<file path="src/rtl/tych_egr_arb.sv">
// Packet-level round-robin arbiter sharing one Avalon-ST egress stream among NUM_PORTS requesters.
// A grant is held SOP..EOP; an enable mask and a runaway-packet watchdog constrain grants.
module tych_egr_arb #(
  parameter int unsigned NUM_PORTS = 2,
  parameter int unsigned DWIDTH    = 64,
  parameter int unsigned EWIDTH    = 3,
  parameter int unsigned MAX_BEATS = 2048
) (
  input  logic                         clk,
  input  logic                         rst,
  input  logic [NUM_PORTS*DWIDTH-1:0]  in_data,
  input  logic [NUM_PORTS-1:0]         in_valid,
  input  logic [NUM_PORTS-1:0]         in_sop,
  input  logic [NUM_PORTS-1:0]         in_eop,
  input  logic [NUM_PORTS*EWIDTH-1:0]  in_empty,
  output logic [NUM_PORTS-1:0]         in_ready,
  output logic [DWIDTH-1:0]            out_data,
  output logic                         out_valid,
  output logic                         out_sop,
  output logic                         out_eop,
  output logic [EWIDTH-1:0]            out_empty,
  input  logic                         out_ready,
  input  logic [NUM_PORTS-1:0]         cfg_en_mask,
  output logic                         wdog_evt,
  output logic [$clog2(NUM_PORTS)-1:0] grant_id
);

  localparam int unsigned GW = $clog2(NUM_PORTS);
  localparam int unsigned CW = $clog2(MAX_BEATS + 1);

  typedef enum logic [1:0] {StIdle, StArb, StXfer} state_e;

  state_e              state_q, state_d;
  logic [GW-1:0]       rr_q, rr_d;
  logic [GW-1:0]       grant_q, grant_d;
  logic [CW-1:0]       cnt_q, cnt_d;
  logic                ov_q, ov_d;
  logic [DWIDTH-1:0]   data_q, data_d;
  logic                sop_q, sop_d;
  logic                eop_q, eop_d;
  logic [EWIDTH-1:0]   empty_q, empty_d;
  logic                wdog_q, wdog_d;

  logic [NUM_PORTS-1:0] elig;
  logic                 pick_found;
  logic [GW-1:0]        pick;
  logic [GW-1:0]        cand;

  // Search from the round-robin pointer upward, wrapping to 0.
  always_comb begin
    elig       = in_valid & in_sop & cfg_en_mask;
    pick_found = 1'b0;
    pick       = rr_q;
    cand       = '0;
    for (int unsigned k = 0; k < NUM_PORTS; k++) begin
      cand = GW'((32'(rr_q) + k) % NUM_PORTS);
      if (!pick_found && elig[cand]) begin
        pick_found = 1'b1;
        pick       = cand;
      end
    end
  end

  logic              g_valid, g_sop, g_eop;
  logic [DWIDTH-1:0] g_data;
  logic [EWIDTH-1:0] g_empty;

  always_comb begin
    g_valid = 1'b0;
    g_sop   = 1'b0;
    g_eop   = 1'b0;
    g_data  = '0;
    g_empty = '0;
    for (int unsigned i = 0; i < NUM_PORTS; i++) begin
      if (grant_q == GW'(i)) begin
        g_valid = in_valid[i];
        g_sop   = in_sop[i];
        g_eop   = in_eop[i];
        g_data  = in_data[i*DWIDTH +: DWIDTH];
        g_empty = in_empty[i*EWIDTH +: EWIDTH];
      end
    end
  end

  logic xfer, can_load, accept, wdog_fire;
  logic [CW-1:0] cnt_inc;
  logic [NUM_PORTS-1:0] rdy;

  assign xfer     = (state_q == StXfer);
  assign can_load = ~ov_q | out_ready;
  assign accept   = xfer & g_valid & can_load;

  // Ungranted non-SOP beats are swallowed so stray fragments cannot block a port.
  always_comb begin
    rdy = '0;
    for (int unsigned i = 0; i < NUM_PORTS; i++) begin
      if (xfer && (grant_q == GW'(i))) rdy[i] = can_load;
      else                             rdy[i] = in_valid[i] & ~in_sop[i];
    end
    in_ready = rst ? rdy : '0;
  end

  always_comb begin
    if (g_sop)                            cnt_inc = CW'(1);
    else if (cnt_q == CW'(MAX_BEATS))     cnt_inc = cnt_q;
    else                                  cnt_inc = cnt_q + CW'(1);
    wdog_fire = accept & ~g_eop & (cnt_inc == CW'(MAX_BEATS));
  end

  always_comb begin
    state_d = state_q;
    rr_d    = rr_q;
    grant_d = grant_q;
    cnt_d   = cnt_q;
    unique case (state_q)
      StIdle: if (|elig) state_d = StArb;
      StArb: begin
        if (pick_found) begin
          state_d = StXfer;
          grant_d = pick;
          cnt_d   = '0;
        end else begin
          state_d = StIdle;
        end
      end
      StXfer: begin
        if (accept) begin
          cnt_d = cnt_inc;
          if (g_eop || wdog_fire) begin
            state_d = StIdle;
            rr_d    = (grant_q == GW'(NUM_PORTS - 1)) ? '0 : grant_q + GW'(1);
          end
        end
      end
      default: state_d = StIdle;
    endcase
  end

  always_comb begin
    ov_d    = ov_q;
    data_d  = data_q;
    sop_d   = sop_q;
    eop_d   = eop_q;
    empty_d = empty_q;
    wdog_d  = 1'b0;
    if (accept) begin
      ov_d    = 1'b1;
      data_d  = g_data;
      sop_d   = g_sop;
      eop_d   = g_eop | wdog_fire;
      empty_d = wdog_fire ? '0 : g_empty;
      wdog_d  = wdog_fire;
    end else if (out_ready) begin
      ov_d = 1'b0;
    end
  end

  always_ff @(posedge clk) begin
    if (!rst) begin
      state_q <= StIdle;
      rr_q    <= '0;
      grant_q <= '0;
      cnt_q   <= '0;
      ov_q    <= 1'b0;
      data_q  <= '0;
      sop_q   <= 1'b0;
      eop_q   <= 1'b0;
      empty_q <= '0;
      wdog_q  <= 1'b0;
    end else begin
      state_q <= state_d;
      rr_q    <= rr_d;
      grant_q <= grant_d;
      cnt_q   <= cnt_d;
      ov_q    <= ov_d;
      data_q  <= data_d;
      sop_q   <= sop_d;
      eop_q   <= eop_d;
      empty_q <= empty_d;
      wdog_q  <= wdog_d;
    end
  end

  assign out_valid = ov_q;
  assign out_data  = data_q;
  assign out_sop   = sop_q;
  assign out_eop   = eop_q;
  assign out_empty = empty_q;
  assign wdog_evt  = wdog_q;
  assign grant_id  = grant_q;

endmodule

</file>
<file path="config.mk">
export PLATFORM = asap7
export DESIGN_NAME = tych_egr_arb
export DESIGN_NICKNAME = d
export VERILOG_FILES = /design/src/rtl/tych_egr_arb.sv
export SDC_FILE = /design/constraint.sdc
export NUM_CORES = 1
export LEC_CHECK = 0
export BUFFER_PORTS_ARGS = -buffer_cell BUFx2_ASAP7_75t_R
export CAP_MARGIN = 20
export CORE_MARGIN = 1
export CORE_UTILIZATION = 51
export CORNER = TC
export DETAILED_ROUTE_END_ITERATION = 8
export GPL_ROUTABILITY_DRIVEN = 0
export PLACE_DENSITY = 0.89
export SYNTH_ARGS = -nofsm -noshare
export SYNTH_HDL_FRONTEND = slang
export SYNTH_SLANG_ARGS = --single-unit
</file>
<file path="constraint.sdc">
# times in ps, capacitances in fF
create_clock -name clk -period 390 [get_ports clk]
set_input_delay 58.5 -clock clk [delete_from_list [all_inputs] [get_ports clk]]
set_output_delay 58.5 -clock clk [all_outputs]
set_load 3 [all_outputs]
</file>
==> run_results.csv <==
group,metric,value,unit
run_status,outcome,"completed",
power,power_frac_seq,53.2,%
yosys,netlist_area,70.9,um2
layout,diodes,0,
route,wl_per_cell,1.96,um
setup_path,cp_slowest_stage_delay,73,ps
cts,ctsResizeCount,0,
sta,relSlewSlack,44.5,%
setup_path,worstSetupPathType,"flop to flop",
global_routing,grt-ovfl-total,0,
setup_path,crit_path_end_kind,"flop",
die,pin_count,219,
cts,cts_setup_buffers,0,
die,die_w,13.8,um
sta,rsz0062_at_grt,"false",
setup_path,cp_max_fo,6,
global_routing,grt_pass1_vias,6081,
layout,fin_util,64.9,%
hold_path,hold_class,"input pin to flop",
route,firstDrtPassIters,4,
setup_path,path_buf_inv,0,
sta,finalCritPeriodShare,92.3,%
layout,fin_cells,893,
setup_path,crit_arrival,412,ps
power,internal_power,0.387,mW
cts,cts-root-buf,"BUFx4",
die,start_util,52.1,%
sta,fin_setup_tns,0,ps
setup_path,cp_common_cell,"OR5x1",
cts,cts_tree,"done",
layout,nNetsFinal,950,
sta,worst_pin_slew,177,ps
placed_design,dp_hpwl,1330,um
die,die_h,13.8,um
yosys,ys_warn_count,1,
cts,numCtsBuffers,9,
yosys,async_reset_ff_share,0,%
setup_path,cp_data_required_time,442,ps
cts,cts.sinks,87,
route,routed_wirelength,1750,um
flow_run,drv_cap,0,
power,p_clk_share,30.0,%
power,ir_drop,2.36,mV
route,via_count,6315,
power,power.switching,0.118,mW
placed_design,dpl_cell_area,86.7,um2
power,leakagePower,90.3,nW
cts,clock_latency,64,ps
yosys,synth_commonest_cells,"AO21x1, INVx1, DFFHQNx1, AND2x2, OA211x2",
route,drc,0,
layout,layout-drive-gt1-share,53.5,%
die,coreArea,136,um2
route,post_drt_via_cell_ratio,7.07,
setup_path,startpoint_type,"flop",
sta,setup_viol,0,
layout,fin_area,88.2,um2
yosys,syn_inst,615,
yosys,yosysUniqueCellTypes,32,
yosys,post-synth-top-area-fraction,35.8,%
placed_design,io_buffers,218,
global_routing,grt_max_degree,60,
setup_path,slowest_stage,"OR5x1",
cts,htreeDepth,3,
global_routing,grt_pass1_wl,2790,um
setup_path,crit_path_cell_trace,"OR5x1 > OR5x1 > NOR3x1 > OA21x2 > AND4x2 > OA211x2 > AO21x2",
cts,cts_buffer_depth,2,
power,pwr-share-comb,16.8,%
route,drt-initial-drc-count,195,
power,power.density,5720,nW/um2
yosys,avgSynthCellArea,0.115,um2
yosys,ys_ff_latch,87,
layout,areaGrowthSynthToFinish,24.5,%
yosys,ys.flop_type,"DFFHQNx1",
die,placementRows,43,
global_routing,grt_usage,11.1,%
cts,cts.clk_slew.worst_paths,24,ps
power,switching_share,23.3,%
yosys,synth_nets,760,
yosys,yosysMostFrequentCell,"AO21x1",
sta,finalMaxSlewViolations,0,
sta,timing.hold.ws,25.4,ps
placed_design,dpl.cell_count,880,
route,antenna_left,0,
setup_path,crit_family,"simple AND/OR/NAND/NOR gates",
yosys,ys_seq_area_share,35.8,%
yosys,synth_top_area_cell,"DFFHQNx1",
sta,period_minus_slack,360,ps
sta,final_hold_viol_count,0,
die,dieArea,190,um2
cts,cts_hold_buf,0,
sta,clock_skew,3.93,ps
yosys,synth_top_cells_by_area,"DFFHQNx1, AO21x1, OA211x2, AND2x2, INVx1",
sta,fmax,2780,MHz
==> power by group through the flow <==
stage | registers, mW | logic, mW | clock network [mW]
2_1_floorplan | 0.280 | 0.0532 | 0
5_1_grt | 0.269 | 0.0888 | 0.162
4_1_cts | 0.269 | 0.0849 | 0.154
3_5_place_dp | 0.280 | 0.0846 | 0
6_report | 0.269 | 0.0849 | 0.152
3_3_place_gp | 0.280 | 0.0835 | 0
==> layout by cell type (no fill, tap or decap), types with 2 or more instances in the layout <==
cell	netlist	routed
AND2x2	76	76
AND3x1	21	21
AND4x1	6	6
AO21x1	136	135
AO21x2	1	2
AOI21x1	6	6
BUFx10	0	2
BUFx2	51	219
BUFx3	2	13
BUFx4	0	9
BUFx6f	1	2
DFFHQNx1	87	86
INVx1	88	87
NAND2x1	4	4
NOR2x1	14	14
OA211x2	73	73
OA21x2	22	22
OAI21x1	5	5
OAI22x1	2	2
OR2x2	2	2
OR3x1	2	2
OR4x1	2	2
OR5x1	2	2
XNOR2x2	2	2
==> kinds of logic (layout without fill, tap and decap cells) <==
| group | count (synthesis) | count (layout) | share of synthesized area (%) |
|---|---|---|---|
| compound gates | 249 | 249 | 35.3 |
| xor+xnor | 2 | 2 | 0.452 |
| fa+ha+maj | 1 | 1 | 0.185 |
| flops | 87 | 87 | 35.8 |
| simple gates | 134 | 134 | 17.1 |
| buf+inv | 142 | 334 | 11.1 |
==> worst reg2reg max path: cells and delay by family (launching register included) <==
family	cells	stage delay (ps)
compound gates	3	79
flops	1	56
simple gates	4	214
==> final cells by class <==
| cell class | instances | area [um2] |
|---|---|---|
| Fill cell | 689 | 47.8 |
| Multi-Input combinational cell | 386 | 37.6 |
| Sequential cell | 87 | 25.4 |
| Timing Repair Buffer | 233 | 17.3 |
| Inverter | 88 | 3.86 |
| Tap cell | 86 | 2.51 |
| Clock buffer | 13 | 1.52 |
==> registers in the layout, indices dropped and copies added, names as in the netlist <==
register   cells
cnt_q         12
grant_id       1
out_data      64
out_empty      3
out_eop        1
out_sop        1
out_valid      1
rr_q           1
state_q        2
wdog_evt       1
==> worst paths after layout <==
check / start / to / slack [ps] / cells after the start
worst min register to register: state_q[1] / state_q[0] / 64 / 1
worst min-delay path: out_ready / out_valid / 25 / 3
worst max-delay path: cnt_q[3] / rr_q / 30 / 7
worst max register to register: cnt_q[3] / rr_q / 30 / 7
==> through the flow <==
stage | setup WS [ps] | total power, mW
3_5_place_dp | 34.9 | 0.365
4_1_cts | 34.3 | 0.507
5_1_grt | 25.8 | 0.519
2_1_floorplan | 34.9 | 0.333
6_report | 30.0 | 0.505
3_3_place_gp | 43.0 | 0.363
==> routing by layer <==
| layer | track usage (%) | share of wire (%) | wire length [um] | up-vias |
|---|---|---|---|---|
| M4 | 3.23 | 11 | 199 | 133 |
| M1 | - | - | - | 2465 |
| M3 | 22.0 | 47 | 830 | 470 |
| M5 | 5.12 | 6.5 | 113 | 0 |
| M6 | 0 | 0 | 0 | 0 |
| M2 | 24.1 | 35 | 606 | 3247 |
| M7 | 0 | 0 | 0 | - |
Power figures use the tool's default switching activity.
